[config.mk]
export PLATFORM = asap7
export DESIGN_NAME = demux1to16_deser
export DESIGN_NICKNAME = d
export VERILOG_FILES = /design/src/rtl/demux1to16_deser_pkg.sv /design/src/rtl/demux1to16_deser.sv
export SDC_FILE = /design/constraint.sdc
export NUM_CORES = 1
export LEC_CHECK = 0
export BUFFER_PORTS_ARGS = -buffer_cell BUFx2_ASAP7_75t_R
export CORE_MARGIN = 1
export CORE_UTILIZATION = 25
export CORNER = TC
export CTS_CLUSTER_DIAMETER = 30
export DETAILED_ROUTE_END_ITERATION = 8
export GPL_TIMING_DRIVEN = 0
export PLACE_DENSITY = 0.42
export SLEW_MARGIN = 20
export SYNTH_ARGS = -nofsm -noshare
export SYNTH_HDL_FRONTEND = slang
export SYNTH_SLANG_ARGS = --single-unit
[constraint.sdc]
# times in ps, capacitances in fF
create_clock -name clk -period 324 [get_ports clk]
set_input_delay 97.2 -clock clk [delete_from_list [all_inputs] [get_ports clk]]
set_output_delay 97.2 -clock clk [all_outputs]
set_load 5 [all_outputs]
[src/rtl/demux1to16_deser_pkg.sv]
// Shared definitions for the 1-to-N serial demultiplexer / deserializer.
// Holds the default word width and the collector state encoding.
package demux_pkg;

   localparam int DEF_WIDTH = 16;

   typedef enum logic [0:0] {
      COLLECT = 1'b0,
      HOLD    = 1'b1
   } state_t;

endpackage

[src/rtl/demux1to16_deser.sv]
// Serial-to-parallel collector: each accepted bit lands at position sel of a
// shadow word; once every position is written the word is presented on out.
module demux1to16_deser
   import demux_pkg::*;
#(
   parameter int WIDTH = DEF_WIDTH,
   parameter int SEL_W = $clog2(WIDTH)
) (
   input  logic             clk,
   input  logic             rst_n,
   input  logic             in_valid,
   output logic             in_ready,
   input  logic             in_bit,
   input  logic [SEL_W-1:0] sel,
   input  logic             flush,
   output logic [WIDTH-1:0] out,
   output logic             out_valid,
   input  logic             out_ready,
   output logic [SEL_W:0]   fill_cnt,
   output logic             dup_err
);

   // Handshakes: a transfer happens on a rising edge where valid && ready.
   // Input side: in_ready depends only on state. Output side: out/out_valid
   // stay frozen while out_valid && !out_ready.

   localparam logic [SEL_W:0] LAST_CNT = (SEL_W+1)'(WIDTH - 1);
   localparam logic [SEL_W:0] FULL_CNT = (SEL_W+1)'(WIDTH);

   state_t           state;
   logic [WIDTH-1:0] shadow;
   logic [WIDTH-1:0] mask;
   logic [WIDTH-1:0] shadow_nxt;
   logic             accept;
   logic             is_new;
   logic             complete;
   logic             out_hs;

   assign in_ready = (state == COLLECT);
   assign accept   = in_valid && in_ready && !flush;
   assign is_new   = !mask[sel];
   assign complete = accept && is_new && (fill_cnt == LAST_CNT);
   assign out_hs   = out_valid && out_ready;

   // Shadow with the incoming bit merged, so the completing bit reaches out.
   always_comb begin
      shadow_nxt      = shadow;
      shadow_nxt[sel] = in_bit;
   end

   always_ff @(posedge clk or negedge rst_n) begin
      if (!rst_n) begin
         shadow <= '0;
      end else if (accept) begin
         shadow <= shadow_nxt;
      end
   end

   always_ff @(posedge clk or negedge rst_n) begin
      if (!rst_n) begin
         mask <= '0;
      end else if (flush || out_hs) begin
         mask <= '0;
      end else if (accept) begin
         mask[sel] <= 1'b1;
      end
   end

   always_ff @(posedge clk or negedge rst_n) begin
      if (!rst_n) begin
         fill_cnt <= '0;
      end else if (flush || out_hs) begin
         fill_cnt <= '0;
      end else if (accept && is_new && fill_cnt != FULL_CNT) begin
         fill_cnt <= fill_cnt + 1'b1;
      end
   end

   always_ff @(posedge clk or negedge rst_n) begin
      if (!rst_n) begin
         dup_err <= 1'b0;
      end else begin
         dup_err <= accept && !is_new;
      end
   end

   // out keeps the last delivered word after handshake or flush.
   always_ff @(posedge clk or negedge rst_n) begin
      if (!rst_n) begin
         state     <= COLLECT;
         out_valid <= 1'b0;
         out       <= '0;
      end else if (flush || out_hs) begin
         state     <= COLLECT;
         out_valid <= 1'b0;
      end else if (complete) begin
         state     <= HOLD;
         out_valid <= 1'b1;
         out       <= shadow_nxt;
      end
   end

endmodule
==> results of run 1 <==
how the worst max path moves through the flow:
stage	start	to	depth (start not counted)
2_1_floorplan	out_valid	out_valid	7
3_3_place_gp	sel[0]	out_valid	10
3_5_place_dp	sel[0]	out_valid	10
4_1_cts	out_valid	out[11]	7
5_1_grt	out_valid	out[7]	7
6_report	out_valid	out[7]	7
layout by cell type (no fill, tap or decap), types with 3 or more instances in the layout:
cell | synthesis | routed
AOI21x1 | 32 | 32
OA211x2 | 6 | 6
BUFx6f | 3 | 5
AND4x1 | 4 | 4
TIEHIx1 | 1 | 55
NAND2x1 | 29 | 29
BUFx3 | 3 | 3
OR4x1 | 7 | 7
BUFx2 | 11 | 40
OR3x1 | 21 | 21
INVx1 | 35 | 35
AO21x1 | 27 | 27
OA21x2 | 17 | 17
BUFx4 | 0 | 5
DFFASRHQNx1 | 55 | 55
NOR2x1 | 17 | 17
AND3x1 | 21 | 21
AND2x2 | 15 | 15
layer usage:
layer  global-route usage, %  part of all wire (%)  up-vias
M5                      1.46                   2.2        0
M7                         0                     0        -
M6                         0                     0        0
M2                      13.2                    46     1858
M4                      1.47                   4.8       22
M3                      9.87                    47      107
M1                         -                     -     1204
state kept, by name (all words and copies together) (netlist names):
| signal | cells |
|---|---|
| dup_err | 1 |
| fill_cnt | 5 |
| mask | 16 |
| out | 16 |
| out_valid | 1 |
| shadow | 16 |
cell type report:
class	count	area (um2)
buffer	19	2.08
clock buffer	6	0.685
clock inverter	2	0.190
fill	855	123
inverter	37	1.65
multi-input combinational	208	20.4
sequential	55	20.8
tap	98	2.86
tie	55	2.41
timing repair buffer	33	2.81
power by group through the flow:
stage	combinational (uW)	clock [uW]	sequential (uW)
4_1_cts	91.2	114	178
3_3_place_gp	88.6	0	184
3_5_place_dp	91.0	0	183
6_report	90.9	110	178
2_1_floorplan	74.0	0	181
5_1_grt	95.6	120	179
per-stage QoR:
stage / total power (uW) / setup TNS, ps
finish: 379 / 0
global route: 394 / -0.325
CTS: 383 / 0
detailed placement: 275 / -440
global placement: 272 / -428
floorplan: 255 / -34.9
worst max-delay path, stage by stage (launching register included):
cell         delay, ps
DFFASRHQNx1         75
INVx2               18
OR3x1               53
OR3x1               47
NOR2x2              26
NAND2x2             29
BUFx12f             31
AOI21x1             13
kinds of logic after synthesis:
| logic type | count (synthesis) | synth area share, % |
|---|---|---|
| AO/OA/AOI/OAI | 87 | 20.9 |
| buffers and inverters | 56 | 8.18 |
| flip-flops | 55 | 46.4 |
| other | 1 | 0.0974 |
| AND/OR/NAND/NOR | 121 | 24.4 |
==> out/results.tsv, run 1 <==
metric	value	unit
status	complete, no violations	
placedCellCount	504	
setup_ws	11.2	ps
portBuffers	29	
critPathCaptureType	register	
ys_seq_area_share	46.4	%
io-pin-count	34	
synth_common_cells	DFFASRHQNx1, INVx1, AOI21x1	
fin_hold_ws	32.3	ps
ir_drop	1.83	mV
cts_sinks	55	
switching_share	33.2	%
start_kind	register	
wl_m4	49	um
r2r-end	out[7]	
required	369	ps
wl_m2	467	um
post-route-drc-count	0	
drt-pass1-iter-count	4	
final_antenna_net_count	0	
area_growth	20.0	%
num_vias	3191	
grt_pass1_wl	1600	um
worstSetupPathType	reg -> reg	
arrival	357	ps
core-area	176	um2
path_max_fanout	10	
synth_cells	320	
worstReg2RegStart	out_valid	
synth.largest_area_cell	DFFASRHQNx1	
grt_usage	5.31	%
grt_max_degree	18	
synth_area_leaders	DFFASRHQNx1, AOI21x1, NAND2x1, AO21x1, AND3x1	
rrSetupSlack	11	ps
fin_crit_sh	96.5	%
pre_cts_ws	-30.8	ps
layout-drive-gt1-share	25.5	%
grt_pass1_vias	2924	
power_frac_comb	23.9	%
m3_length	479	um
min_period	313	ps
synth_cell_types	29	
synth-seq-cells	55	
htreeDepth	2	
rows	49	
tritoncts	built	
clkPwrFrac	29.1	%
dp_hpwl	803	um
dieArea	237	um2
drv_cap	0	
p_leak	0.0399	uW
gr-total-overflow	0	
synthArstFlopShare	100	%
start_util	25.5	%
worst_clock_skew	3.99	ps
cts_root_buf	BUFx4	
place_congestion	0.549	
die_h	15.4	um
syn_avg_cell_area	0.140	um2
syn_area	44.9	um2
min_path_type	in -> async	
synth.most_common_cell	DFFASRHQNx1	
final_util	30.5	%
wl_per_cell	1.99	um
finish.net_count	424	
cts_buffers	5	
detail_route.wirelength	1020	um
slew_headroom	77.1	%
rr_worst_depth	7	
worst_pin_slew	73.2	ps
maxSlewViolCount	0	
synth_flop_cell	DFFASRHQNx1	
p_seq_share	47.0	%
antenna_cells	0	
cts_resized	0	
cts_setup_buffers	0	
cts_buffer_depth	2	
ys_warn_count	1	
setup_violations	0	
drtIter0Drc	41	
ctsHoldBuffers	0	
stdcell_count	513	
power_switching	126	uW
synth_top_area_share	46.4	%
die_w	15.4	um
finalInstanceArea	53.9	um2
finalHoldViolations	0	
powerDensity	7040	nW/um2
placed_area	52.9	um2
worstSkewPairLatency	61	ps
clock.fmax	3200	MHz
p_int	254	uW
vias_per_cell	6.22	
path_clk_slew	31	ps
Note: power is estimated with default switching activity, not from simulation.
==> run 2, diff against run 1 <==
Settings changed: CORE_UTILIZATION 25 to 45, PLACE_DENSITY 0.42 to 0.66, TNS_END_PERCENT from default to 100.
==> run 2 against run 1 <==
  * Clock skew rose by 1.7 ps
  * Core utilization rose by 24 points
  * Critical endpoint unchanged
  * Highest routed layer unchanged
  * Clock-buffer cell count rose by 2
  * Die area fell by 39%
  * Wire length fell by 15%
  * Critical path depth did not move
  * Critical path type unchanged
  * First-iteration DRC count rose by 78%
  * Flip-flop and latch count did not move
==> out/results.tsv, run 2 (synthesis results as in run 1) <==
metric	value	unit	change
status	complete, no violations		unchanged
clock.fmax	3310	MHz	was 3200 MHz
die_h	12.0	um	was 15.4 um
fin_hold_ws	36.1	ps	was 32.3 ps
worstSkewPairLatency	58	ps	was 61 ps
worst_path_max_delay_cell	DFFASRHQNx1		unchanged
gr-total-overflow	0		unchanged
ir_drop	2.91	mV	was 1.83 mV
slew_headroom	77.3	%	was 77.1%
antenna_cells	0		unchanged
cts_buffer_depth	2		unchanged
top_regs	mask: 16 flops, out: 16 flops, shadow: 16 flops		unchanged
power_switching	116	uW	was 126 uW
switching_share	31.7	%	was 33.2%
critical_path.max_stage_delay	75	ps	about the same
rsz0062_at_grt	false		
start_util	46.5	%	was 25.5%
path_depth	7		unchanged
dp_hpwl	665	um	was 803 um
endpoint	out[7]		unchanged
path_buf_inv	2		unchanged
post-route-drc-count	0		unchanged
place_congestion	0.540		was 0.549
layout-drive-gt1-share	25.4	%	was 25.5%
cts_root_buf	BUFx2		was BUFx4
worstReg2RegStart	out_valid		unchanged
p_int	250	uW	was 254 uW
grt_usage	7.49	%	was 5.31%
wl_m4	54	um	was 49 um
rr_worst_depth	7		unchanged
drv_cap	0		unchanged
arrival	343	ps	was 357 ps
cp_top_family	simple AND/OR/NAND/NOR gates		unchanged
setup_violations	0		unchanged
die_w	12.0	um	was 15.4 um
path_max_fanout	10		unchanged
grt_pass1_wl	1430	um	was 1600 um
cts_sinks	55		unchanged
start_kind	register		unchanged
r2r-end	out[7]		unchanged
ctsHoldBuffers	0		unchanged
clkPwrFrac	27.1	%	was 29.1%
p_leak	0.0397	uW	was 0.0399 uW
final_util	54.9	%	was 30.5%
portBuffers	29		unchanged
worstSetupPathType	reg -> reg		unchanged
required	366	ps	was 369 ps
wl_m2	359	um	was 467 um
cp_cell_sequence	INVx2 > OR3x1 > OR3x1 > NOR2x2 > NAND2x2 > BUFx12f > AOI21x1		unchanged
power	366	uW	was 379 uW
final_antenna_net_count	0		unchanged
m3_length	427	um	was 479 um
critPathCaptureType	register		unchanged
worst_pin_slew	72.8	ps	was 73.2 ps
crit_top_cell	OR3x1		unchanged
num-fill-cells	557		was 855
p_seq_share	48.5	%	was 47.0%
path_clk_slew	45	ps	was 31 ps
min_period	302	ps	was 313 ps
power_frac_comb	24.4	%	was 23.9%
rows	36		was 49
min_path_type	in -> async		unchanged
maxSlewViolCount	0		unchanged
core-area	96.6	um2	was 176 um2
wl_per_cell	1.77	um	was 1.99 um
fin_crit_sh	93.1	%	was 96.5%
cts_buffers	5		unchanged
top_layer	M5		unchanged
vias_per_cell	6.48		was 6.22
stdcell_count	486		was 513
io-pin-count	34		unchanged
htreeDepth	2		unchanged
drtIter0Drc	73		was 41
num_vias	3150		was 3191
finalHoldViolations	0		unchanged
rrSetupSlack	22	ps	was 11 ps
timing.critical_path.from	out_valid		unchanged
finish.net_count	423		was 424
final_cell_mix	DFFASRHQNx1, TIEHIx1, BUFx2, INVx1, AOI21x1		unchanged
setup_ws	22.2	ps	was 11.2 ps
drt-pass1-iter-count	3		was 4
tritoncts	built		unchanged
detail_route.wirelength	862	um	was 1020 um
powerDensity	6910	nW/um2	was 7040 nW/um2
grt_max_degree	56		was 18
worst_clock_skew	5.73	ps	was 3.99 ps
area_growth	17.9	%	was 20.0%
dieArea	144	um2	was 237 um2
pre_cts_ws	-24.3	ps	was -30.8 ps
grt_pass1_vias	2827		was 2924
placedCellCount	475		was 504
==> run 2: cell types whose count changed in the layout (fill, tap and decap cells not counted) <==
cell	delta
BUFx16f	+1
BUFx2	+6
BUFx8	+1
BUFx12	-1
BUFx6f	-1
INVx3	-1
BUFx4	-5
INVx6	-1
==> run 2: area by class of cell <==
| cell class | count | area (um2) | share of cell area, % |
|---|---|---|---|
| Timing Repair Buffer | 32 | 2.76 | 5.20 |
| Inverter | 37 | 1.65 | 3.11 |
| Buffer | 19 | 2.08 | 3.94 |
| Multi-Input combinational cell | 208 | 20.4 | 38.4 |
| Clock buffer | 8 | 0.787 | 1.49 |
| Tie cell | 55 | 2.41 | 4.54 |
| Sequential cell | 55 | 20.8 | 39.4 |
| Tap cell | 72 | 2.10 | 3.96 |
==> run 2: routing by layer <==
metal | GRT usage [%] | up-vias
M6 | 0 | 0
M5 | 1.71 | 0
M3 | 14.9 | 135
M7 | 0 | -
M1 | - | 1202
M4 | 1.71 | 24
M2 | 18.3 | 1789
==> run 2: worst min-delay path by stage <==
stage               depth (start not counted)       to     from  slack (ps)
finish                                      1  mask[4]    rst_n          36
global route                                1  mask[4]    rst_n          31
CTS                                         1  out[14]  out[14]          56
detailed placement                          1   out[2]   out[2]          58
global placement                            1  mask[7]  mask[7]          57
floorplan                                   1  mask[7]  mask[7]          56
==> run 2: per-stage QoR <==
| stage | setup TNS [ps] | area, um2 |
|---|---|---|
| finish | 0 | 53.0 |
| global placement | -314 | 51.6 |
| detailed placement | -303 | 51.6 |
| CTS | 0 | 52.3 |
| global route | 0 | 53.0 |
| floorplan | -34.9 | 47.3 |
==> run 2: timing repair <==
item	in CTS	in global routing
setup buffers	0	1
resized for setup	0	0
endpoints found under the setup margin	0	1
==> run 2: power by group through the flow <==
stage	combinational (uW)	clock (uW)	sequential [uW]
floorplan	74.0	0	181
global placement	86.3	0	183
detailed placement	86.9	0	183
CTS	87.0	102	178
global route	94.0	107	178
finish	89.4	99.3	177
==> run 3, diff against run 2 <==
Settings changed: CORE_UTILIZATION 45 to 54, PLACE_DENSITY 0.66 to 0.76.
==> run 3 against run 2 <==
  * First-iteration DRC count rose by 12%
  * Highest routed layer unchanged
  * Core utilization grew 10 points
  * Wire length is 4.6% lower
  * Critical path depth unchanged
  * Largest power group unchanged
  * Worst hold slack gained 0.12 ps
==> out/results.tsv, run 3 (synthesis results as in run 1) <==
metric	value	unit	change
worst_clock_skew	7.17	ps	was 5.73 ps
post-route-drc-count	0		unchanged
fin_hold_ws	36.2	ps	was 36.1 ps
finish.net_count	422		was 423
worstSkewPairLatency	60	ps	was 58 ps
grtUsagem4	2.29	%	was 1.71%
ctsHoldBuffers	0		unchanged
rsz0062_at_grt	false		unchanged
worstSetupPathType	reg -> reg		unchanged
final_antenna_net_count	0		unchanged
drtIter0Drc	82		was 73
layout-drive-gt1-share	25.2	%	was 25.4%
crit_top_cell	OR3x1		unchanged
portBuffers	29		unchanged
rows	33		was 36
htreeDepth	2		unchanged
dieArea	124	um2	was 144 um2
p_leak	0.0393	uW	was 0.0397 uW
m3_usage	18.0	%	was 14.9%
cts_buffer_depth	2		unchanged
detail_route.wirelength	822	um	was 862 um
die_w	11.1	um	was 12.0 um
cp_cell_sequence	INVx2 > OR3x1 > OR3x1 > NOR2x2 > NAND2x2 > BUFx12f > AOI21x1		unchanged
wl_per_cell	1.72	um	was 1.77 um
cts_setup_buffers	0		unchanged
vias_per_cell	6.38		was 6.48
worst_path_max_delay_cell	DFFASRHQNx1		unchanged
min_period	309	ps	was 302 ps
cts_sinks	55		unchanged
gr-total-overflow	0		unchanged
top_regs	mask: 16 flops, out: 16 flops, shadow: 16 flops		unchanged
cts_resized	0		unchanged
min_path_type	in -> async		unchanged
start_util	55.6	%	was 46.5%
worst_pin_slew	72.7	ps	was 72.8 ps
maxSlewViolCount	0		unchanged
tritoncts	built		unchanged
critical_path.max_stage_delay	81	ps	was 75 ps
ir_drop	2.45	mV	was 2.91 mV
finalHoldViolations	0		unchanged
status	complete, no violations		unchanged
drt-pass1-iter-count	4		was 3
area_growth	17.1	%	was 17.9%
cts_buffers	5		unchanged
m2_usage	19.0	%	was 18.3%
grt_pass1_wl	1340	um	was 1430 um
critPathCaptureType	register		unchanged
setup_violations	0		unchanged
final_cell_mix	DFFASRHQNx1, TIEHIx1, BUFx2, INVx1, AOI21x1		unchanged
start_kind	register		unchanged
num-fill-cells	455		was 557
io-pin-count	34		unchanged
clock.fmax	3240	MHz	was 3310 MHz
power	361	uW	was 366 uW
dp_hpwl	663	um	was 665 um
powerDensity	6850	nW/um2	was 6910 nW/um2
num_vias	3056		was 3150
core-area	80.8	um2	was 96.6 um2
grt_most_used_layer	M2		unchanged
stdcell_count	479		was 486
placedCellCount	469		was 475
path_max_fanout	10		unchanged
slew_headroom	77.3	%	about the same
grt_max_degree	56		unchanged
place_congestion	0.555		was 0.540
required	365	ps	was 366 ps
path_clk_slew	46	ps	was 45 ps
drv_cap	0		unchanged
grt_pass1_vias	2767		was 2827
fin_crit_sh	95.3	%	was 93.1%
cts_root_buf	BUFx2		unchanged
die_h	11.1	um	was 12.0 um
grt_usage	8.42	%	was 7.49%
antenna_cells	0		unchanged
arrival	350	ps	was 343 ps
run 3: cell count changes in the layout (fill, tap and decap cells not counted), sizes merged:
| cell | previous run | this run |
|---|---|---|
| BUF | 59 | 58 |
run 3: layout make-up:
class | instances | area, um2 | area share [%]
buffer | 19 | 2.08 | 3.96
clock buffer | 8 | 0.714 | 1.36
inverter | 37 | 1.65 | 3.13
multi-input combinational | 208 | 20.4 | 38.7
sequential | 55 | 20.8 | 39.6
tap | 66 | 1.92 | 3.66
tie | 55 | 2.41 | 4.57
timing repair buffer | 31 | 2.64 | 5.02
run 3: metrics by stage:
step                setup WS, ps  area (um2)  TNS, ps  util [%]
floorplan                  -7.78        47.3    -34.9         -
global placement           -24.4        51.4     -277      63.6
detailed placement         -23.7        51.4     -290      63.6
CTS                         13.0        52.1        0      64.4
global route                1.41        52.6        0      65.1
finish                      15.2        52.6        0      65.1
run 3: final timing paths:
kind                       endpoint  cells past startpoint  slack (ps)       from
hold reg to reg             out[15]                      1          55    out[15]
min in group clk            out[15]                      1          55    out[15]
setup / recovery             out[7]                      7          15  out_valid
max in group asynchronous   out[11]                      3         189      rst_n
hold / removal              mask[5]                      1          36      rst_n
setup reg to reg             out[7]                      7          15  out_valid
run 3: metal layers:
layer	wire, um	part of all wire (%)
M2	301	37
M3	427	52
M4	76	9.2
M5	17	2.1
M6	0	0
M7	0	0
run 3: report_power, final:
part           switching [uW]  internal (uW)  total (uW)  leakage, uW
combinational            45.5           43.5        89.0       0.0289
clock                    59.4           34.7        94.1     0.000784
sequential               10.5            167         178      0.00970
total                     115            245         361       0.0393
run 3: worst max-delay path: cells and delay by family, from the launching register on:
family / cells / cell delay [ps]
simple gates: 4 / 148
flops: 1 / 81
buf+inv: 2 / 48
compound gates: 1 / 13
